This design was run with modified .lib files in place of the original ASAP7 PDK's. Gate delays, capacitances and power were changed (see the excerpt below), so these are not the results of the original ASAP7. The PDK's .lef, .gds and wire RC files are unchanged.

[src/rtl/xip_flash_arbiter_pkg.sv]
// Shared constants, state type and helpers for the XIP flash arbiter.
// Optional build macro: XIP_FAST_READ_EN (fast-read command with a dummy phase).
package xip_pkg;

  localparam logic [7:0] XIP_CMD_READ      = 8'h03;
  localparam logic [7:0] XIP_CMD_FAST_READ = 8'h0B;

  localparam logic [6:0] XIP_CMD_BITS   = 7'd8;
  localparam logic [6:0] XIP_ADDR_BITS  = 7'd24;
  localparam logic [6:0] XIP_DATA_BITS  = 7'd32;
  localparam logic [6:0] XIP_DUMMY_BITS = 7'd8;

`ifdef XIP_FAST_READ_EN
  typedef enum logic [2:0] {
    ST_IDLE, ST_CMD, ST_ADDR, ST_DUMMY, ST_DATA, ST_DONE, ST_GAP
  } xip_state_t;
`else
  typedef enum logic [2:0] {
    ST_IDLE, ST_CMD, ST_ADDR, ST_DATA, ST_DONE, ST_GAP
  } xip_state_t;
`endif

  // Flash returns bytes in address order; the first byte received lands in
  // [31:24] of the shift register and belongs in [7:0] of the response.
  function automatic logic [31:0] xip_le_pack(input logic [31:0] w);
    return {w[7:0], w[15:8], w[23:16], w[31:24]};
  endfunction

endpackage

[src/rtl/xip_flash_arbiter_if.sv]
// Requester-side bus for the XIP flash arbiter: two read ports with a
// valid/ready request and a one-cycle response pulse.
interface xip_flash_arbiter_if;
  logic        req0_valid;
  logic        req0_ready;
  logic [23:0] req0_addr;
  logic        rsp0_valid;
  logic [31:0] rsp0_data;
  logic        req1_valid;
  logic        req1_ready;
  logic [23:0] req1_addr;
  logic        rsp1_valid;
  logic [31:0] rsp1_data;

  modport master (
    output req0_valid, req0_addr, req1_valid, req1_addr,
    input  req0_ready, rsp0_valid, rsp0_data,
    input  req1_ready, rsp1_valid, rsp1_data
  );

  modport slave (
    input  req0_valid, req0_addr, req1_valid, req1_addr,
    output req0_ready, rsp0_valid, rsp0_data,
    output req1_ready, rsp1_valid, rsp1_data
  );
endinterface

[src/rtl/xip_flash_arbiter_spi_shift.sv]
// SPI mode-0 bit engine: clock divider, xip_clk generation and a 32-bit
// shift register. Each start runs `width` SCK periods (low half, then high
// half, CLK_DIV cycles each). done is high in the final high cycle of the
// phase so the parent can chain the next phase with no idle cycle.
module xip_spi_shift #(
  parameter int CLK_DIV = 2
) (
  input  logic        clk,
  input  logic        rst,
  input  logic        start,
  input  logic [31:0] load,
  input  logic [6:0]  width,
  input  logic        sdi,
  output logic        done,
  output logic        sclk,
  output logic        sdo,
  output logic [31:0] shreg
);

  localparam int DW = $clog2(CLK_DIV + 1);
  localparam logic [DW-1:0] DIV_LOAD = DW'(CLK_DIV - 1);

  logic          busy_q;
  logic          half_q;
  logic [DW-1:0] div_q;
  logic [6:0]    bit_q;
  logic          sdi_q;
  logic [31:0]   sh_q;
  logic          div_tc;
  logic          first_high;
  logic          sdi_bit;

  assign div_tc     = (div_q == '0);
  assign first_high = half_q && (div_q == DIV_LOAD);
  // With CLK_DIV=1 the sample cycle is also the shift cycle, so use the pin.
  assign sdi_bit    = first_high ? sdi : sdi_q;
  assign done       = busy_q && half_q && div_tc && (bit_q == 7'd1);
  assign sclk       = half_q;
  // A zero-loaded register keeps sdo low through dummy and data phases.
  assign sdo        = busy_q & sh_q[31];
  assign shreg      = sh_q;

  // Divider, half-period toggle, sdi sampling on the rising cycle, and
  // shift-out on the falling transition so sdo only moves while sclk is low.
  always_ff @(posedge clk) begin
    if (rst) begin
      busy_q <= 1'b0;
      half_q <= 1'b0;
      div_q  <= '0;
      bit_q  <= '0;
      sdi_q  <= 1'b0;
      sh_q   <= '0;
    end else if (start) begin
      busy_q <= 1'b1;
      half_q <= 1'b0;
      div_q  <= DIV_LOAD;
      bit_q  <= width;
      sh_q   <= load;
    end else if (busy_q) begin
      if (first_high) sdi_q <= sdi;
      if (div_tc) begin
        div_q <= DIV_LOAD;
        if (!half_q) begin
          half_q <= 1'b1;
        end else begin
          half_q <= 1'b0;
          sh_q   <= {sh_q[30:0], sdi_bit};
          bit_q  <= bit_q - 7'd1;
          if (bit_q == 7'd1) busy_q <= 1'b0;
        end
      end else begin
        div_q <= div_q - DW'(1);
      end
    end
  end

endmodule

[src/rtl/xip_flash_arbiter.sv]
// Round-robin arbiter sharing one XIP SPI flash between an instruction-fetch
// port (0) and a data-read port (1); each grant runs a full 32-bit read.
// Optional build macro: XIP_FAST_READ_EN (command 0x0B plus 8 dummy clocks).
//
// state | meaning
// IDLE  | arbitrate, combinational ready to at most one port
// CMD   | shifting out the 8-bit read command
// ADDR  | shifting out the 24-bit word-aligned address
// DUMMY | 8 dummy clocks (fast-read build only)
// DATA  | shifting in 32 data bits, plus one trailing cycle with sclk low
// DONE  | response pulse to the granted port, chip select released
// GAP   | CS_GAP cycles of chip-select high time before the next grant
module xip_flash_arbiter #(
  parameter int CLK_DIV = 2,
  parameter int CS_GAP  = 2
) (
  input  logic                      clk,
  input  logic                      rst,
  xip_flash_arbiter_if.slave        bus,
  output logic                      xip_clk,
  output logic                      xip_cs_n,
  output logic                      xip_sdo,
  input  logic                      xip_sdi
);
  import xip_pkg::*;

`ifdef XIP_FAST_READ_EN
  localparam logic [7:0] CMD = XIP_CMD_FAST_READ;
`else
  localparam logic [7:0] CMD = XIP_CMD_READ;
`endif
  localparam logic [3:0] GAP_LOAD = 4'(CS_GAP - 1);

  xip_state_t  state_q, state_d;
  logic        rr_last_q;
  logic        grant_q;
  logic [23:0] addr_q;
  logic [23:0] sel_addr;
  logic [3:0]  gap_q;
  logic        tail_q;
  logic        cs_n_q;
  logic        rsp0_valid_q, rsp1_valid_q;
  logic [31:0] rsp0_data_q, rsp1_data_q;
  logic        rdy0, rdy1;
  logic        spi_start;
  logic [31:0] spi_load;
  logic [6:0]  spi_width;
  logic        spi_done;
  logic [31:0] spi_rx;

  xip_spi_shift #(.CLK_DIV(CLK_DIV)) u_shift (
    .clk   (clk),
    .rst   (rst),
    .start (spi_start),
    .load  (spi_load),
    .width (spi_width),
    .sdi   (xip_sdi),
    .done  (spi_done),
    .sclk  (xip_clk),
    .sdo   (xip_sdo),
    .shreg (spi_rx)
  );

  assign sel_addr       = rdy1 ? bus.req1_addr : bus.req0_addr;
  assign bus.req0_ready = rdy0;
  assign bus.req1_ready = rdy1;
  assign bus.rsp0_valid = rsp0_valid_q;
  assign bus.rsp1_valid = rsp1_valid_q;
  assign bus.rsp0_data  = rsp0_data_q;
  assign bus.rsp1_data  = rsp1_data_q;
  assign xip_cs_n       = cs_n_q;

  // Next-state, grant and phase-chaining decode.
  always_comb begin
    state_d   = state_q;
    rdy0      = 1'b0;
    rdy1      = 1'b0;
    spi_start = 1'b0;
    spi_load  = '0;
    spi_width = XIP_CMD_BITS;
    case (state_q)
      ST_IDLE: begin
        if (!rst) begin
          rdy0 = bus.req0_valid && (!bus.req1_valid || rr_last_q);
          rdy1 = bus.req1_valid && (!bus.req0_valid || !rr_last_q);
        end
        if (rdy0 || rdy1) begin
          spi_start = 1'b1;
          spi_load  = {CMD, 24'h000000};
          spi_width = XIP_CMD_BITS;
          state_d   = ST_CMD;
        end
      end
      ST_CMD: begin
        if (spi_done) begin
          spi_start = 1'b1;
          spi_load  = {addr_q, 8'h00};
          spi_width = XIP_ADDR_BITS;
          state_d   = ST_ADDR;
        end
      end
      ST_ADDR: begin
        if (spi_done) begin
          spi_start = 1'b1;
`ifdef XIP_FAST_READ_EN
          spi_width = XIP_DUMMY_BITS;
          state_d   = ST_DUMMY;
`else
          spi_width = XIP_DATA_BITS;
          state_d   = ST_DATA;
`endif
        end
      end
`ifdef XIP_FAST_READ_EN
      ST_DUMMY: begin
        if (spi_done) begin
          spi_start = 1'b1;
          spi_width = XIP_DATA_BITS;
          state_d   = ST_DATA;
        end
      end
`endif
      ST_DATA: begin
        if (tail_q) state_d = ST_DONE;
      end
      ST_DONE: state_d = ST_GAP;
      ST_GAP: begin
        if (gap_q == 4'd0) state_d = ST_IDLE;
      end
      default: state_d = ST_IDLE;
    endcase
  end

  // State register, round-robin pointer, chip select, gap timer and responses.
  always_ff @(posedge clk) begin
    if (rst) begin
      state_q      <= ST_IDLE;
      rr_last_q    <= 1'b1;
      grant_q      <= 1'b0;
      addr_q       <= '0;
      gap_q        <= '0;
      tail_q       <= 1'b0;
      cs_n_q       <= 1'b1;
      rsp0_valid_q <= 1'b0;
      rsp1_valid_q <= 1'b0;
      rsp0_data_q  <= '0;
      rsp1_data_q  <= '0;
    end else begin
      state_q <= state_d;
      if (rdy0 || rdy1) begin
        grant_q   <= rdy1;
        rr_last_q <= rdy1;
        addr_q    <= sel_addr & 24'hFFFFFC;
      end
      tail_q <= (state_q == ST_DATA) && spi_done;
      if (state_q == ST_DONE)
        gap_q <= GAP_LOAD;
      else if (state_q == ST_GAP && gap_q != 4'd0)
        gap_q <= gap_q - 4'd1;
      cs_n_q <= (state_d == ST_IDLE) || (state_d == ST_DONE) || (state_d == ST_GAP);
      rsp0_valid_q <= tail_q && !grant_q;
      rsp1_valid_q <= tail_q && grant_q;
      if (tail_q && !grant_q) rsp0_data_q <= xip_le_pack(spi_rx);
      if (tail_q && grant_q)  rsp1_data_q <= xip_le_pack(spi_rx);
    end
  end

endmodule
[src/flat_wrapper.sv]
// flat-port wrapper written by rule: the top's interface ports become plain ports
module xip_flash_arbiter_flat import xip_pkg::*;
#(
  parameter int CLK_DIV = 2,
  parameter int CS_GAP  = 2
)
  (clk, rst, xip_clk, xip_cs_n, xip_sdo, xip_sdi, bus_req0_valid, bus_req0_addr, bus_req1_valid, bus_req1_addr, bus_req0_ready, bus_rsp0_valid, bus_rsp0_data, bus_req1_ready, bus_rsp1_valid, bus_rsp1_data);
  xip_flash_arbiter_if bus_i ();
  input  logic clk;
  input  logic rst;
  output logic xip_clk;
  output logic xip_cs_n;
  output logic xip_sdo;
  input  logic xip_sdi;
  input wire logic [$bits(bus_i.req0_valid)-1:0] bus_req0_valid;
  input wire logic [$bits(bus_i.req0_addr)-1:0] bus_req0_addr;
  input wire logic [$bits(bus_i.req1_valid)-1:0] bus_req1_valid;
  input wire logic [$bits(bus_i.req1_addr)-1:0] bus_req1_addr;
  output wire logic [$bits(bus_i.req0_ready)-1:0] bus_req0_ready;
  output wire logic [$bits(bus_i.rsp0_valid)-1:0] bus_rsp0_valid;
  output wire logic [$bits(bus_i.rsp0_data)-1:0] bus_rsp0_data;
  output wire logic [$bits(bus_i.req1_ready)-1:0] bus_req1_ready;
  output wire logic [$bits(bus_i.rsp1_valid)-1:0] bus_rsp1_valid;
  output wire logic [$bits(bus_i.rsp1_data)-1:0] bus_rsp1_data;
  assign bus_i.req0_valid = bus_req0_valid;
  assign bus_i.req0_addr = bus_req0_addr;
  assign bus_i.req1_valid = bus_req1_valid;
  assign bus_i.req1_addr = bus_req1_addr;
  assign bus_req0_ready = bus_i.req0_ready;
  assign bus_rsp0_valid = bus_i.rsp0_valid;
  assign bus_rsp0_data = bus_i.rsp0_data;
  assign bus_req1_ready = bus_i.req1_ready;
  assign bus_rsp1_valid = bus_i.rsp1_valid;
  assign bus_rsp1_data = bus_i.rsp1_data;
  xip_flash_arbiter #(.CLK_DIV(CLK_DIV), .CS_GAP(CS_GAP)) u_core (.clk(clk), .rst(rst), .bus(bus_i), .xip_clk(xip_clk), .xip_cs_n(xip_cs_n), .xip_sdo(xip_sdo), .xip_sdi(xip_sdi));
endmodule
[config.mk]
export PLATFORM = asap7
export DESIGN_NAME = xip_flash_arbiter_flat
export DESIGN_NICKNAME = d
export VERILOG_FILES = /design/src/rtl/xip_flash_arbiter_pkg.sv /design/src/rtl/xip_flash_arbiter_if.sv /design/src/rtl/xip_flash_arbiter_spi_shift.sv /design/src/rtl/xip_flash_arbiter.sv /design/src/flat_wrapper.sv
export SDC_FILE = /design/constraint.sdc
export NUM_CORES = 1
export LEC_CHECK = 0
export BUFFER_PORTS_ARGS = -buffer_cell BUFx4_ASAP7_75t_R
export CORE_MARGIN = 1.5
export CORE_UTILIZATION = 50
export CORNER = TC
export CTS_BUF_LIST = BUFx16f_ASAP7_75t_R
export DETAILED_ROUTE_END_ITERATION = 12
export PLACE_DENSITY = 0.79
export SLEW_MARGIN = 20
export SYNTH_ARGS = -nofsm -noshare
export SYNTH_HDL_FRONTEND = slang
export SYNTH_SLANG_ARGS = --single-unit
export TC_NLDM_LIB_FILES = /design/modified/asap7sc7p5t_AO_RVT_TT_nldm_211120.lib /design/modified/asap7sc7p5t_INVBUF_RVT_TT_nldm_220122.lib /design/modified/asap7sc7p5t_OA_RVT_TT_nldm_211120.lib /design/modified/asap7sc7p5t_SIMPLE_RVT_TT_nldm_211120.lib /design/modified/asap7sc7p5t_SEQ_RVT_TT_nldm_220123.lib
[constraint.sdc]
# times in ps, capacitances in fF
create_clock -name clk -period 665 [get_ports clk]
set_input_delay 133 -clock clk [delete_from_list [all_inputs] [get_ports clk]]
set_output_delay 133 -clock clk [all_outputs]
set_load 0.5 [all_outputs]
[asap7_excerpts/config.mk]
# Some lines of asap7/config.mk
# The design's config.mk overrides what is set with ?=.
export DONT_USE_CELLS          = *x1p*_ASAP7* *xp*_ASAP7*
export DONT_USE_CELLS          += SDF* ICG*
export IO_PLACER_H             ?= M4
export IO_PLACER_V             ?= M5
export PLACE_DENSITY ?= 0.60
export MIN_ROUTING_LAYER       ?= M2
export MIN_CLK_ROUTING_LAYER   ?= M4
export MAX_ROUTING_LAYER       ?= M7
[asap7_excerpts/tech.lef]
# Some lines of asap7/lef/asap7_tech_1x_201209.lef
LAYER M2
  TYPE ROUTING ;
  DIRECTION HORIZONTAL ;
  WIDTH 0.018 ;
  PITCH 0.045 0.036 ;
END M2
LAYER M3
  TYPE ROUTING ;
  DIRECTION VERTICAL ;
  PITCH 0.036 ;
  WIDTH 0.018 ;
END M3
LAYER M4
  TYPE ROUTING ;
  DIRECTION HORIZONTAL ;
  PITCH 0.048 ;
  WIDTH 0.024 ;
END M4
LAYER M5
  TYPE ROUTING ;
  DIRECTION VERTICAL ;
  PITCH 0.048 ;
  WIDTH 0.024 ;
END M5
LAYER M6
  TYPE ROUTING ;
  DIRECTION HORIZONTAL ;
  PITCH 0.064 ;
  WIDTH 0.032 ;
END M6
LAYER M7
  TYPE ROUTING ;
  DIRECTION VERTICAL ;
  PITCH 0.064 ;
  WIDTH 0.032 ;
  TYPE ROUTING ;
  DIRECTION VERTICAL ;
END M7
# Some lines of asap7/lef/asap7sc7p5t_28_R_1x_220121a.lef
SITE asap7sc7p5t
  CLASS CORE ;
  SIZE 0.054 BY 0.270 ;
END asap7sc7p5t
[asap7_excerpts/setRC.tcl]
# Some lines of asap7/setRC.tcl
# Resistance in kohm and capacitance in fF, per um of wire. Final timing uses extracted values instead.
set_layer_rc -layer M2 -resistance 4.62311E-02 -capacitance 1.84542E-01
set_layer_rc -layer M3 -resistance 3.63251E-02 -capacitance 1.53955E-01
set_layer_rc -layer M4 -resistance 2.03083E-02 -capacitance 1.89434E-01
set_layer_rc -layer M5 -resistance 1.93005E-02 -capacitance 1.71593E-01
set_layer_rc -layer M6 -resistance 1.18619E-02 -capacitance 1.76146E-01
set_layer_rc -layer M7 -resistance 1.25311E-02 -capacitance 1.47030E-01
set_wire_rc -signal -resistance 3.23151E-02 -capacitance 1.73323E-01
set_wire_rc -clock -resistance 5.13971E-02 -capacitance 1.44549E-01
[asap7_excerpts/modified/cells.lib]
/* Modified .lib (not the original ASAP7 values) */
/* An excerpt, not the whole library; the values are the modified ones that the flow read. It holds,
   for a selection of cell families, the type with the most total area after synthesis of the first
   run. Some cells of the worst setup path after synthesis of the first run are included. Delay
   tables are given for some arcs of that path, cut to the rows and columns near its slews and
   loads. The other tables are samples, cut to their first index points. Units and nominal
   conditions, the same in each file, are given once. Everything else is left out. */
/* /design/modified/asap7sc7p5t_AO_RVT_TT_nldm_211120.lib (modified) */
library (asap7sc7p5t_AO_RVT_TT_nldm_211120) {
  delay_model : table_lookup;
  capacitive_load_unit (1,ff);
  leakage_power_unit : "1pW";
  time_unit : "1ps";
  voltage_unit : "1V";
  input_threshold_pct_fall : 50;
  input_threshold_pct_rise : 50;
  nom_voltage : 0.7;
  output_threshold_pct_fall : 50;
  output_threshold_pct_rise : 50;
  slew_lower_threshold_pct_fall : 10;
  slew_lower_threshold_pct_rise : 10;
  slew_upper_threshold_pct_fall : 90;
  slew_upper_threshold_pct_rise : 90;
  lu_table_template (delay_template_7x7_x1) {
    variable_1 : input_net_transition;
    variable_2 : total_output_net_capacitance;
  }
  cell (AO21x1_ASAP7_75t_R) {
    area : 0.08748;
    leakage_power () {
      value : 88.5731;
    }
    pin (Y) {
      direction : output;
      function : "(A1 * A2) + (B)";
      timing () {
        related_pin : "A1";
        timing_sense : positive_unate;
        timing_type : combinational;
        cell_rise (delay_template_7x7_x1) {
          index_1 ("5, 10");
          index_2 ("0.72, 1.44");
          values ( \
            "18.8479, 22.5473", \
            "20.1003, 23.7979" \
          );
        }
      }
    }
    pin (A1) {
      direction : input;
      capacitance : 0.422579;
    }
    pin (A2) {
      direction : input;
      capacitance : 0.433215;
    }
    pin (B) {
      direction : input;
      capacitance : 0.43376;
    }
  }
}
/* /design/modified/asap7sc7p5t_INVBUF_RVT_TT_nldm_220122.lib (modified) */
library (asap7sc7p5t_INVBUF_RVT_TT_nldm_211120) {
  lu_table_template (delay_template_7x7_x1) {
    variable_1 : input_net_transition;
    variable_2 : total_output_net_capacitance;
  }
  power_lut_template (power_template_7x7_x1) {
    variable_1 : input_transition_time;
    variable_2 : total_output_net_capacitance;
  }
  cell (BUFx2_ASAP7_75t_R) {
    area : 0.0729;
    leakage_power () {
      value : 92.7697;
    }
    pin (Y) {
      direction : output;
      function : "A";
      timing () {
        related_pin : "A";
        timing_sense : positive_unate;
        timing_type : combinational;
        cell_fall (delay_template_7x7_x1) {
          index_1 ("10, 20, 40");
          index_2 ("2.88, 5.76");
          values ( \
            "42.0367, 51.5635", \
            "48.5426, 57.9481", \
            "60.4931, 70.0573" \
          );
        }
      }
      internal_power () {
        related_pin : "A";
        rise_power (power_template_7x7_x1) {
          index_1 ("5, 10, 20");
          index_2 ("1.44, 2.88");
          values ( \
            "0.121655, 0.127473", \
            "0.119104, 0.124438", \
            "0.113793, 0.117198" \
          );
        }
      }
    }
    pin (A) {
      direction : input;
      capacitance : 0.502222;
    }
  }
  cell (BUFx3_ASAP7_75t_R) {
    area : 0.08748;
    pin (Y) {
      direction : output;
      function : "A";
      timing () {
        related_pin : "A";
        timing_sense : positive_unate;
        timing_type : combinational;
        cell_fall (delay_template_7x7_x1) {
          index_1 ("5, 10");
          index_2 ("2.88, 5.76");
          values ( \
            "34.1487, 40.952", \
            "37.2252, 44.0257" \
          );
        }
      }
    }
    pin (A) {
      direction : input;
      capacitance : 0.591815;
    }
  }
  cell (INVx1_ASAP7_75t_R) {
    area : 0.04374;
    leakage_power () {
      value : 59.3442;
    }
    pin (Y) {
      direction : output;
      function : "!A";
      timing () {
        related_pin : "A";
        timing_sense : negative_unate;
        timing_type : combinational;
        cell_rise (delay_template_7x7_x1) {
          index_1 ("20, 40, 80");
          index_2 ("0.72, 1.44, 2.88, 5.76, 11.52");
          values ( \
            "14.8393, 19.5438, 27.0907, 41.5456, 70.4535", \
            "20.0831, 26.4942, 36.1422, 51.1512, 80.0166", \
            "26.9873, 35.9978, 49.5881, 69.5291, 99.7801" \
          );
        }
      }
    }
    pin (A) {
      direction : input;
      capacitance : 0.595131;
    }
  }
}
/* /design/modified/asap7sc7p5t_OA_RVT_TT_nldm_211120.lib (modified) */
library (asap7sc7p5t_OA_RVT_TT_nldm_211120) {
  lu_table_template (delay_template_7x7_x1) {
    variable_1 : input_net_transition;
    variable_2 : total_output_net_capacitance;
  }
  power_lut_template (power_template_7x7_x1) {
    variable_1 : input_transition_time;
    variable_2 : total_output_net_capacitance;
  }
  cell (OA211x2_ASAP7_75t_R) {
    area : 0.11664;
    leakage_power () {
      value : 141.017;
    }
    pin (Y) {
      direction : output;
      function : "(A1 * B * C) + (A2 * B * C)";
      timing () {
        related_pin : "A1";
        timing_sense : positive_unate;
        timing_type : combinational;
        cell_rise (delay_template_7x7_x1) {
          index_1 ("5, 10");
          index_2 ("1.44, 2.88");
          values ( \
            "27.3517, 31.7045", \
            "28.8166, 33.175" \
          );
        }
      }
      internal_power () {
        related_pin : "C";
        when : "(!A1 * A2 * B)";
        rise_power (power_template_7x7_x1) {
          index_1 ("5, 10, 20");
          index_2 ("1.44, 2.88, 5.76");
          values ( \
            "0.145961, 0.150755, 0.156881", \
            "0.144432, 0.149334, 0.155881", \
            "0.143343, 0.14787, 0.154022" \
          );
        }
      }
    }
    pin (A1) {
      direction : input;
      capacitance : 0.400235;
    }
    pin (A2) {
      direction : input;
      capacitance : 0.423865;
    }
    pin (B) {
      direction : input;
      capacitance : 0.322926;
    }
    pin (C) {
      direction : input;
      capacitance : 0.331652;
    }
  }
}
/* /design/modified/asap7sc7p5t_SIMPLE_RVT_TT_nldm_211120.lib (modified) */
library (asap7sc7p5t_SIMPLE_RVT_TT_nldm_211120) {
  lu_table_template (delay_template_7x7_x1) {
    variable_1 : input_net_transition;
    variable_2 : total_output_net_capacitance;
  }
  cell (AND3x1_ASAP7_75t_R) {
    area : 0.08748;
    leakage_power () {
      value : 86.6536;
    }
    pin (Y) {
      direction : output;
      function : "(A * B * C)";
    }
    pin (A) {
      direction : input;
      capacitance : 0.471804;
    }
    pin (B) {
      direction : input;
      capacitance : 0.442412;
    }
    pin (C) {
      direction : input;
      capacitance : 0.441832;
    }
  }
  cell (AND3x2_ASAP7_75t_R) {
    area : 0.10206;
    pin (Y) {
      direction : output;
      function : "(A * B * C)";
      timing () {
        related_pin : "B";
        timing_sense : positive_unate;
        timing_type : combinational;
        cell_rise (delay_template_7x7_x1) {
          index_1 ("40, 80, 160");
          index_2 ("2.88, 5.76");
          values ( \
            "77.6338, 91.2502", \
            "91.4332, 105.363", \
            "110.851, 125.14" \
          );
        }
      }
    }
    pin (A) {
      direction : input;
      capacitance : 0.472366;
    }
    pin (B) {
      direction : input;
      capacitance : 0.440644;
    }
    pin (C) {
      direction : input;
      capacitance : 0.467291;
    }
  }
  cell (NAND2x1_ASAP7_75t_R) {
    area : 0.08748;
    leakage_power () {
      value : 69.339;
    }
    pin (Y) {
      direction : output;
      function : "(!A) + (!B)";
      timing () {
        related_pin : "A";
        timing_sense : negative_unate;
        timing_type : combinational;
        cell_fall (delay_template_7x7_x1) {
          index_1 ("40, 80, 160");
          index_2 ("1.44, 2.88");
          values ( \
            "22.0173, 29.0346", \
            "27.6924, 36.673", \
            "33.8681, 46.4671" \
          );
        }
      }
    }
    pin (A) {
      direction : input;
      capacitance : 1.0793;
    }
    pin (B) {
      direction : input;
      capacitance : 1.07946;
    }
  }
  cell (NOR2x1_ASAP7_75t_R) {
    area : 0.08748;
    leakage_power () {
      value : 114.888;
    }
    pin (Y) {
      direction : output;
      function : "(!A * !B)";
      timing () {
        related_pin : "A";
        timing_sense : negative_unate;
        timing_type : combinational;
        cell_rise (delay_template_7x7_x1) {
          index_1 ("5, 10");
          index_2 ("0.72, 1.44, 2.88");
          values ( \
            "15.0038, 19.5394, 28.4746", \
            "17.4345, 22.0059, 30.9876" \
          );
        }
      }
    }
    pin (A) {
      direction : input;
      capacitance : 0.86117;
    }
    pin (B) {
      direction : input;
      capacitance : 0.874775;
    }
  }
  cell (OR3x1_ASAP7_75t_R) {
    area : 0.08748;
    leakage_power () {
      value : 83.9685;
    }
    pin (Y) {
      direction : output;
      function : "(A) + (B) + (C)";
      timing () {
        related_pin : "A";
        timing_sense : positive_unate;
        timing_type : combinational;
        cell_rise (delay_template_7x7_x1) {
          index_1 ("5, 10, 20");
          index_2 ("0.72, 1.44");
          values ( \
            "17.03, 20.9472", \
            "19.1749, 23.0847", \
            "22.8549, 26.7741" \
          );
        }
      }
    }
    pin (A) {
      direction : input;
      capacitance : 0.627;
    }
    pin (B) {
      direction : input;
      capacitance : 0.586246;
    }
    pin (C) {
      direction : input;
      capacitance : 0.586549;
    }
  }
  cell (XNOR2x2_ASAP7_75t_R) {
    area : 0.16038;
    leakage_power () {
      value : 286.21;
    }
    pin (Y) {
      direction : output;
      function : "(A * B) + (!A * !B)";
      timing () {
        related_pin : "A";
        timing_sense : positive_unate;
        timing_type : combinational;
        when : "B";
        cell_rise (delay_template_7x7_x1) {
          index_1 ("5, 10, 20");
          index_2 ("1.44, 2.88");
          values ( \
            "42.9007, 50.1408", \
            "45.1626, 52.4018", \
            "49.5669, 56.7821" \
          );
        }
      }
    }
    pin (A) {
      direction : input;
      capacitance : 0.904569;
    }
    pin (B) {
      direction : input;
      capacitance : 0.874524;
    }
  }
}
/* /design/modified/asap7sc7p5t_SEQ_RVT_TT_nldm_220123.lib (modified) */
library (asap7sc7p5t_SEQ_RVT_TT_nldm_220123) {
  lu_table_template (delay_template_7x7) {
    variable_1 : input_net_transition;
    variable_2 : total_output_net_capacitance;
  }
  power_lut_template (passive_power_template_7x1) {
    variable_1 : input_transition_time;
  }
  cell (DFFHQNx1_ASAP7_75t_R) {
    area : 0.2916;
    leakage_power () {
      value : 195.276;
    }
    pin (QN) {
      direction : output;
      function : "IQN";
      timing () {
        related_pin : "CLK";
        timing_sense : non_unate;
        timing_type : rising_edge;
        cell_rise (delay_template_7x7) {
          index_1 ("5, 10, 20");
          index_2 ("0.72, 1.44");
          values ( \
            "59.0759, 65.2157", \
            "61.2502, 67.397", \
            "65.3557, 71.5042" \
          );
        }
      }
    }
    pin (CLK) {
      direction : input;
      capacitance : 0.446252;
      internal_power () {
        when : "(!D * !QN)";
        fall_power (passive_power_template_7x1) {
          index_1 ("5, 10");
          values ( \
            "0.344302, 0.342243" \
          );
        }
      }
    }
    pin (D) {
      direction : input;
      capacitance : 0.525293;
    }
    ff (IQN,IQNN) {
      clocked_on : "CLK";
      next_state : "!D";
    }
  }
}
Results with the modified .lib:
# Cells and area after synthesis of the first run, for the excerpt's cell types
[synth_cells_by_type]
columns = ["lib_cell", "n", "area_um2"]
rows = [
  ["DFFHQNx1", 143, 41.699],
  ["OA211x2", 113, 13.180],
  ["BUFx2", 141, 10.279],
  ["INVx1", 137, 5.992],
  ["NAND2x1", 65, 5.686],
  ["AO21x1", 64, 5.599],
  ["AND3x1", 36, 3.149],
  ["BUFx3", 21, 1.837],
  ["OR3x1", 13, 1.137],
  ["NOR2x1", 9, 0.787],
  ["XNOR2x2", 3, 0.481],
  ["AND3x2", 1, 0.102],
  ["other types (21)", 94, 12.189],
  ["all cells", 840, 102.118],
]

# Cell delays on the worst setup path before layout of the first run
# OpenSTA, ideal clock, no wires.
[synth_launch]
path_type = "input to output"
input_arrival_ps = 133.0
[synth_arcs]
columns = ["lib_cell", "arc", "edge_in_out", "input_slew_ps", "output_load_fF", "cell_delay_ps"]
rows = [
  ["BUFx3", "A -> Y", "fall -> fall", 0.0, 4.62, 35.2],
  ["INVx1", "A -> Y", "fall -> rise", 27.2, 4.90, 40.6],
  ["AND3x2", "B -> Y", "rise -> rise", 60.4, 3.41, 87.2],
  ["NAND2x1", "A -> Y", "rise -> fall", 46.6, 2.74, 29.6],
  ["BUFx2", "A -> Y", "fall -> fall", 33.6, 4.52, 62.1],
  ["INVx1", "A -> Y", "fall -> rise", 36.5, 1.07, 22.2],
]
[synth_path_end]
arrival_ps = 409.8
required_ps = 532.0
slack_ps = 122.2

Results with the modified .lib:
==> reports/metrics.yaml, run 1 <==
cts_setup_buffers: 0
yosysMostFrequentCell: "DFFHQNx1"
cts_root_buf: "BUFx16f"
power_density_nw_per_um2: 4110
cp-start-kind: "register"
grt_max_degree: 117
post_cts_resized: 0
fin_util_pct: 56.1
viasPerCell: 7.07
wl_m2_um: 774
grt_use_total_pct: 7.53
synth_nets: 893
finalSetupViolations: 0
diodes: 0
vdd_drop_max_mv: 3.41
io_buffers: 119
worst-setup-path-type: "reg2out"
async_reset_ff_share_pct: 0
hp-start: "u_core.u_shift.shreg[1]$_SDFFE_PP0P_"
worstReg2RegStart: "u_core.u_shift.busy_q$_SDFF_PP0_"
hpwl_mm: 1.33
rr_worst_depth: 5
routed_wl_mm: 1.85
fp.coreArea_sq_um: 200
synth_compound_area_share_pct: 25.7
dr_wl_m3_um: 841
cts.sinks: 143
yosysTopAreaCell: "DFFHQNx1"
routabilityCongestion: 0.536
nets: 876
outcome: "finished, final reports clean"
synth_xor_xnor_area_share_pct: 0.942
period_share_pct: 95.9
syn_to_final_growth_pct: 9.97
drv_slew: 0
whs_path_depth: 1
required_ps: 532
cp.arrival_ps: 505
synth_comb_area_leader: "compound AO/OA/AOI/OAI gates"
numCtsBuffers: 17
cts_htree_levels: 4
synth_simple_gate_area_share_pct: 14.1
die_x_um: 17.3
layout_min_cycle_time_ps: 638
design_area_sq_um: 112
nFillCells: 983
relSlewSlack_pct: 28.5
synthAdderAreaFrac_pct: 0
hold_path.class: "reg2reg"
routed-via-count: 6639
max_freq_ghz: 1.57
die_area_sq_um: 299
ys.flop_type: "DFFHQNx1"
clk_latency_ps: 112
synth_warnings: 1
whs_ps: 71.1
grt_pass1_wl_mm: 2.95
cts_tree: "done"
row_count: 52
cp-end-kind: "primary output"
maxCapViolations: 0
synth_cell_types: 33
worst_pin_slew_ps: 229
synth-seq-cells: 143
synth_top_cells_by_area: "DFFHQNx1 41%, OA211x2 13%, BUFx2 10%"
drt_iter0_drc: 192
synth.top_cells.by_count: "143 x DFFHQNx1, 141 x BUFx2, 137 x INVx1"
leakagePower_nw: 93.9
grt_overflow: 0
rsz0062_at_grt: "false"
syn_avg_cell_area_sq_um: 0.122
die_h_um: 17.3
m4_length_um: 185
drive_above_1_share_pct: 37.4
clockBufferDepth: 2
antenna_left: 0
ys_seq_area_share_pct: 40.8
initial_core_util_pct: 51.0
ctsHoldBuffers: 0
drt_pass1_iterations: 6
worstPathMaxFanout: 10
dp_slack_ps: 91.7
fin_skew_ps: 11.2
hold_violations: 0
wl_per_cell_um: 1.97
remaining_drc_errors: 0
routed.top_layer: "M5"
startpoint: "u_core.state_q[2]$_SDFF_PP0_"
grt_pass1_vias: 5761
setup_tns_ps: 0
ios: 124
yosys.area.top_type_share_pct: 40.8
syn-cell-area_sq_um: 102
worst_slack_ps: 27.3
place_area_sq_um: 106
syn_inst: 840
clk_pin_slew_ps: 21
[path summary, 6_finish.rpt]
path	slack [ps]	to
worst max-delay path	27	bus_req0_ready
worst min-delay path	71	u_core.u_shift.shreg[2]$_SDFFE_PP0P_
worst max register to register	132	u_core.u_shift.bit_q[4]$_SDFFE_PP0P_
worst min register to register	71	u_core.u_shift.shreg[2]$_SDFFE_PP0P_
[critical path, cell delays in order, from the launching register on]
cell and delay, ps:
DFFHQNx1 106, AND2x2 77, AND3x2 72, AND3x1 73, BUFx4 64
[routing by layer]
| layer | GRT usage (%) | vias up |
|---|---|---|
| M1 | - | 2679 |
| M2 | 18.3 | 3491 |
| M3 | 13.7 | 409 |
| M4 | 2.88 | 60 |
| M5 | 2.06 | 0 |
| M6 | 0 | 0 |
| M7 | 0 | - |
[per-stage QoR]
stage	total power, W	instances
floorplan	0.000228	840
global placement	0.000233	906
detailed placement	0.000233	908
CTS	0.000463	939
global route	0.000477	939
finish	0.000461	939
[logic make-up (layout without fill, tap and decap cells)]
group,after synthesis,after routing
AOI/OAI and AO/OA,229,229
xor gates and xnor gates,6,6
buffers and inverters,305,300
DFF,143,143
and+or+nand+nor,157,157
[registers in the layout (all words and copies together), names as in the netlist]
name	flops
u_core.xip_cs_n	1
u_core.tail_q	1
u_core.u_shift.shreg	32
u_core.bus.rsp1_data	32
u_core.grant_q	1
u_core.u_shift.div_q	2
u_core.u_shift.bit_q	7
u_core.u_shift.sdi_q	1
u_core.u_shift.sclk	1
u_core.state_q	3
u_core.bus.rsp0_data	32
u_core.addr_q	22
u_core.gap_q	4
u_core.bus.rsp0_valid	1
u_core.rr_last_q	1
u_core.bus.rsp1_valid	1
u_core.u_shift.busy_q	1
[cell usage in the layout (no fill, tap or decap), drive strengths merged, types with 11 or more instances in the layout]
cell / count
AO21: 64
INV: 153
AND4: 12
OA211: 113
NAND2: 65
OR3: 13
AND2: 11
AND3: 37
AO221: 20
BUF: 147
DFFHQN: 143
[cell type report]
cell class	count	area, sq um	area share (%)
multi-input combinational	392	41.6	37.0
inverter	139	6.14	5.47
clock buffer	17	5.45	4.86
clock inverter	14	0.977	0.870
sequential	143	41.7	37.1
timing repair buffer	130	13.4	11.9
tap	104	3.03	2.70
[power breakdown]
group | switching (W) | internal, W
combinational | 0.0000302 | 0.0000273
sequential | 0.00000924 | 0.000160
clock | 0.000107 | 0.000127
total | 0.000147 | 0.000314
Note: power is estimated with default switching activity, not from simulation.
==> inputs of run 2 (changes only) <==
--- a/config.mk
+++ b/config.mk
@@ -11,7 +11,7 @@
 export CORNER = TC
 export CTS_BUF_LIST = BUFx16f_ASAP7_75t_R
 export DETAILED_ROUTE_END_ITERATION = 12
-export PLACE_DENSITY = 0.79
+export PLACE_DENSITY = 0.78
 export SLEW_MARGIN = 20
 export SYNTH_ARGS = -nofsm -noshare
 export SYNTH_HDL_FRONTEND = slang
Results with the modified .lib:
==> run 2 against run 1 <==
Against the previous run:
- clock skew down 1.4 ps
- first-iteration DRC count down 8.9%
- sequential power about the same
- maximum frequency up 0.22%
- critical path depth unchanged
- cell area up 1.3%
- die area unchanged
- via count up 0.57%
- total power up 3.4%
- combinational power up 2%
- count of clock-buffer cells in the layout unchanged
==> reports/metrics.yaml, run 2 (synthesized netlist as in run 1, its figures left out) <==
outcome: "finished, final reports clean"
multi_input_area_sq_um: 41.6
syn_to_final_growth_pct: 11.4
cp-start-kind: "register"
use_m2_pct: 17.9
layout_commonest_cell: "DFFHQNx1"
p_seq_share_pct: 35.6
die_h_um: 17.3
rsz0062_at_grt: "false"
relSlewSlack_pct: 31.0
layout_common_cells: "143 x DFFHQNx1, 136 x INVx1, 119 x BUFx4, 113 x OA211x2, 65 x NAND2x1"
required_ps: 532
setup_tns_ps: 0
finalSetupViolations: 0
swShare_pct: 33.3
ios: 124
leakagePower_nw: 95.3
diodes: 0
initial_core_util_pct: 51.0
grt_pass1_wl_mm: 3.00
crit_slowest_cell: "DFFHQNx1"
routed_wl_mm: 1.89
drt_iter0_drc: 175
worstReg2RegStart: "u_core.u_shift.busy_q$_SDFF_PP0_"
cp.arrival_ps: 503
place_area_sq_um: 107
grt_max_degree: 66
vdd_drop_max_mv: 2.50
die_area_sq_um: 299
hold_path.class: "reg2reg"
clockBufferDepth: 2
remaining_drc_errors: 0
cts_root_buf: "BUFx16f"
p_comb_share_pct: 12.3
numCtsBuffers: 17
drive_above_1_share_pct: 37.9
whs_ps: 72.0
pwr-share-clk_pct: 52.2
m4_length_um: 200
dr_wl_m3_um: 853
path_delay_family: "simple AND/OR/NAND/NOR gates"
cts_setup_buffers: 0
post_cts_resized: 0
viasPerCell: 7.07
fin_skew_ps: 9.78
regArea_sq_um: 41.7
grt_overflow: 0
antenna_left: 0
grtUsagem4_pct: 3.22
cts_htree_levels: 4
drv_slew: 0
cp_num_buf_inv: 1
grt_use_total_pct: 7.61
whs_path_depth: 1
power_density_nw_per_um2: 4190
nFillCells: 1029
worst-setup-path-type: "reg2out"
gr-max-usage-layer: "M2"
routabilityCongestion: 0.543
nets: 880
p_total_w: 0.000477
period_share_pct: 95.7
drt_pass1_iterations: 5
cts.sinks: 143
routed-via-count: 6677
grtUsagem3_pct: 14.0
cpPeakStageDelay_ps: 108
regToRegEndpoint: "u_core.u_shift.bit_q[4]$_SDFFE_PP0P_"
clk_pin_slew_ps: 23
ctsHoldBuffers: 0
layout_min_cycle_time_ps: 636
rr_worst_depth: 5
maxCapViolations: 0
wl_per_cell_um: 2.01
cts_tree: "done"
p_switching_w: 0.000159
cp-end-kind: "primary output"
io_buffers: 119
fp.coreArea_sq_um: 200
wl_m2_um: 785
hold_violations: 0
grt_pass1_vias: 5996
row_count: 52
hp-start: "u_core.u_shift.shreg[3]$_SDFFE_PP0P_"
hold-path-endpoint: "u_core.u_shift.shreg[4]$_SDFFE_PP0P_"
intPower_w: 0.000318
max_freq_ghz: 1.57
hpwl_mm: 1.37
regToRegSetupSlack_ps: 130
die_x_um: 17.3
cp_cell_sequence: "AND2x2 > AND3x2 > AND3x1 > BUFx4"
clk_latency_ps: 112
design_area_sq_um: 114
worst_pin_slew_ps: 221
worstPathMaxFanout: 10
==> run 2: worst max-delay path by stage <==
stage	startpoint	endpoint	cells after the start	slack, ps
final	u_core.state_q[2]$_SDFF_PP0_	bus_req0_ready	4	29
after global placement	rst	bus_req0_ready	5	69
after global routing	u_core.state_q[2]$_SDFF_PP0_	bus_req0_ready	4	10
after floorplan	rst	bus_req1_ready	6	122
after CTS	u_core.state_q[2]$_SDFF_PP0_	bus_req0_ready	4	26
after detailed placement	rst	bus_req0_ready	5	72
==> run 2: per-layer routing <==
| metal | part of all wire [%] | vias to the layer above |
|---|---|---|
| M1 | - | 2688 |
| M4 | 11 | 71 |
| M6 | 0 | 0 |
| M2 | 41 | 3543 |
| M7 | 0 | - |
| M5 | 2.8 | 0 |
| M3 | 45 | 375 |
==> run 2: cell type report <==
type | count | share of cell area [%]
tap | 104 | 2.66
clock buffer | 17 | 4.79
clock inverter | 15 | 1.59
multi-input combinational | 392 | 36.6
sequential | 143 | 36.6
inverter | 139 | 5.39
timing repair buffer | 134 | 12.4
==> run 2: worst reg2reg max path, stage delays in order (launching register included) <==
cell and delay, ps:
DFFHQNx1 91, INVx2 31, AND4x1 116, AND5x2 162, OR3x1 51, AND4x2 65
==> run 2: power groups by stage <==
stage               clock [W]  combinational [W]  sequential [W]
finish               0.000249          0.0000585        0.000170
global route         0.000260          0.0000623        0.000170
floorplan                   0          0.0000536        0.000174
CTS                  0.000250          0.0000585        0.000170
detailed placement          0          0.0000581        0.000176
global placement            0          0.0000569        0.000176
==> run 2: per-stage QoR <==
step                worst slack, ps  util (%)  cells
detailed placement             72.1      53.2    912
CTS                            26.3      56.9    944
global placement               69.5      52.7    906
finish                         28.7      56.9    944
global route                   10.4      56.9    944
floorplan                       122         -    840
==> inputs of run 3 (changes only) <==
--- a/config.mk
+++ b/config.mk
@@ -11,7 +11,7 @@
 export CORNER = TC
 export CTS_BUF_LIST = BUFx16f_ASAP7_75t_R
 export DETAILED_ROUTE_END_ITERATION = 12
-export PLACE_DENSITY = 0.78
+export PLACE_DENSITY = 0.74
 export SLEW_MARGIN = 20
 export SYNTH_ARGS = -nofsm -noshare
 export SYNTH_HDL_FRONTEND = slang
Results with the modified .lib:
==> run 3 against run 2 <==
Against the previous run:
- total power rose by 1.4%
- non-clock buffer count down 3
- global-route usage shrank 0.19 points
- highest routed layer unchanged
- via count fell by 2.6%
- register-to-register slack worse by 4 ps
- sequential share of layout area about the same
- flip-flop and latch count is the same
- largest power group unchanged
- critical endpoint unchanged
==> reports/metrics.yaml, run 3 (synthesized netlist as in run 1, its figures left out) <==
intPower_w: 0.000319
io_buffers: 119
layout_commonest_cell: "DFFHQNx1"
worst_pin_slew_ps: 222
fin_skew_ps: 11.1
cts_htree_levels: 4
ctsHoldBuffers: 0
remaining_drc_errors: 0
numCtsBuffers: 17
nets: 877
p_switching_w: 0.000165
grt_overflow: 0
routed-via-count: 6501
relSlewSlack_pct: 30.7
stdcell_count: 941
routabilityCongestion: 0.539
ios: 124
diodes: 0
vdd_drop_max_mv: 2.35
period_share_pct: 97.0
syn_to_final_growth_pct: 11.4
die_x_um: 17.3
drt_iter0_drc: 234
viasPerCell: 6.91
regArea_sq_um: 41.7
layout_common_cells: "143 x DFFHQNx1, 136 x INVx1, 119 x BUFx4, 113 x OA211x2, 65 x NAND2x1"
die_area_sq_um: 299
outcome: "finished, final reports clean"
cts.sinks: 143
clk_latency_ps: 114
initial_core_util_pct: 51.0
maxCapViolations: 0
grt_pass1_wl_mm: 2.91
layout_min_cycle_time_ps: 645
required_ps: 532
placed_cells: 909
dp_slack_ps: 38.4
multi_input_area_sq_um: 41.6
antenna_left: 0
cts_root_buf: "BUFx16f"
fp.coreArea_sq_um: 200
cts_setup_buffers: 0
finalSetupViolations: 0
whs_ps: 71.5
power_density_nw_per_um2: 4250
clk_pin_slew_ps: 24
hold_violations: 0
grt_use_total_pct: 7.41
regToRegSetupSlack_ps: 125
worst-setup-path-type: "reg2out"
hpwl_mm: 1.31
cp-start-kind: "register"
cp.arrival_ps: 512
clockBufferDepth: 2
cp-end-kind: "primary output"
drt_pass1_iterations: 6
rsz0062_at_grt: "false"
drv_slew: 0
routed_wl_mm: 1.84
grt_pass1_vias: 5866
row_count: 52
cts_tree: "done"
max_freq_ghz: 1.55
worst_slack_ps: 20.3
pwr-share-clk_pct: 53.1
swShare_pct: 34.0
grt_max_degree: 95
die_h_um: 17.3
wl_per_cell_um: 1.95
worstPathMaxFanout: 10
setup_tns_ps: 0
hold_path.class: "reg2reg"
nFillCells: 1006
leakagePower_nw: 95.0
drive_above_1_share_pct: 37.6
p_comb_share_pct: 11.9
p_seq_share_pct: 35.1
post_cts_resized: 0
[run 3: changes by cell type in the layout (fill, tap and decap cells not counted), sizes merged]
| cell | change |
|---|---|
| BUF | -3 |
| CKINVDC | +2 |
| INV | -2 |
[run 3: worst paths after layout]
kind                                                              to  cells past startpoint                                  from
worst max-delay path                                  bus_req0_ready                      4          u_core.state_q[2]$_SDFF_PP0_
worst min-delay path            u_core.u_shift.shreg[1]$_SDFFE_PP0P_                      1  u_core.u_shift.shreg[0]$_SDFFE_PP0P_
worst max register to register  u_core.u_shift.bit_q[4]$_SDFFE_PP0P_                      5      u_core.u_shift.busy_q$_SDFF_PP0_
worst min register to register  u_core.u_shift.shreg[1]$_SDFFE_PP0P_                      1  u_core.u_shift.shreg[0]$_SDFFE_PP0P_
[run 3: layer usage]
layer | wire [um] | GRT usage, % | up-vias | part of all wire [%]
M4 | 196 | 3.23 | 61 | 11
M1 | - | - | 2682 | -
M3 | 813 | 13.2 | 337 | 44
M6 | 0 | 0 | 0 | 0
M2 | 775 | 17.9 | 3421 | 42
M5 | 53 | 2.14 | 0 | 2.9
M7 | 0 | 0 | - | 0
[run 3: metrics by stage]
step	util, %	power, W	cell area (sq um)
floorplan	-	0.000228	102
global placement	52.7	0.000233	106
detailed placement	52.9	0.000233	106
CTS	56.8	0.000486	114
global route	56.8	0.000499	114
finish	56.8	0.000484	114
[run 3: layout make-up]
cell class / instances / share of cell area, %
flip-flops and latches: 143 / 36.7
multi-input cells: 392 / 36.6
repair buffers: 131 / 11.8
inverters: 139 / 5.40
clock buffers: 17 / 4.79
well taps: 104 / 2.67
clock inverters: 15 / 2.11
[run 3: power by group through the flow]
| stage | combinational [W] | clock, W | sequential (W) |
|---|---|---|---|
| floorplan | 0.0000536 | 0 | 0.000174 |
| global placement | 0.0000571 | 0 | 0.000176 |
| detailed placement | 0.0000574 | 0 | 0.000176 |
| CTS | 0.0000576 | 0.000259 | 0.000170 |
| global route | 0.0000611 | 0.000267 | 0.000170 |
| finish | 0.0000574 | 0.000257 | 0.000170 |
[run 3: critical path, stage by stage, from the launching register on]
cell	delay (ps)
DFFHQNx1	110
AND2x2	78
AND3x2	70
AND3x1	74
BUFx4	65
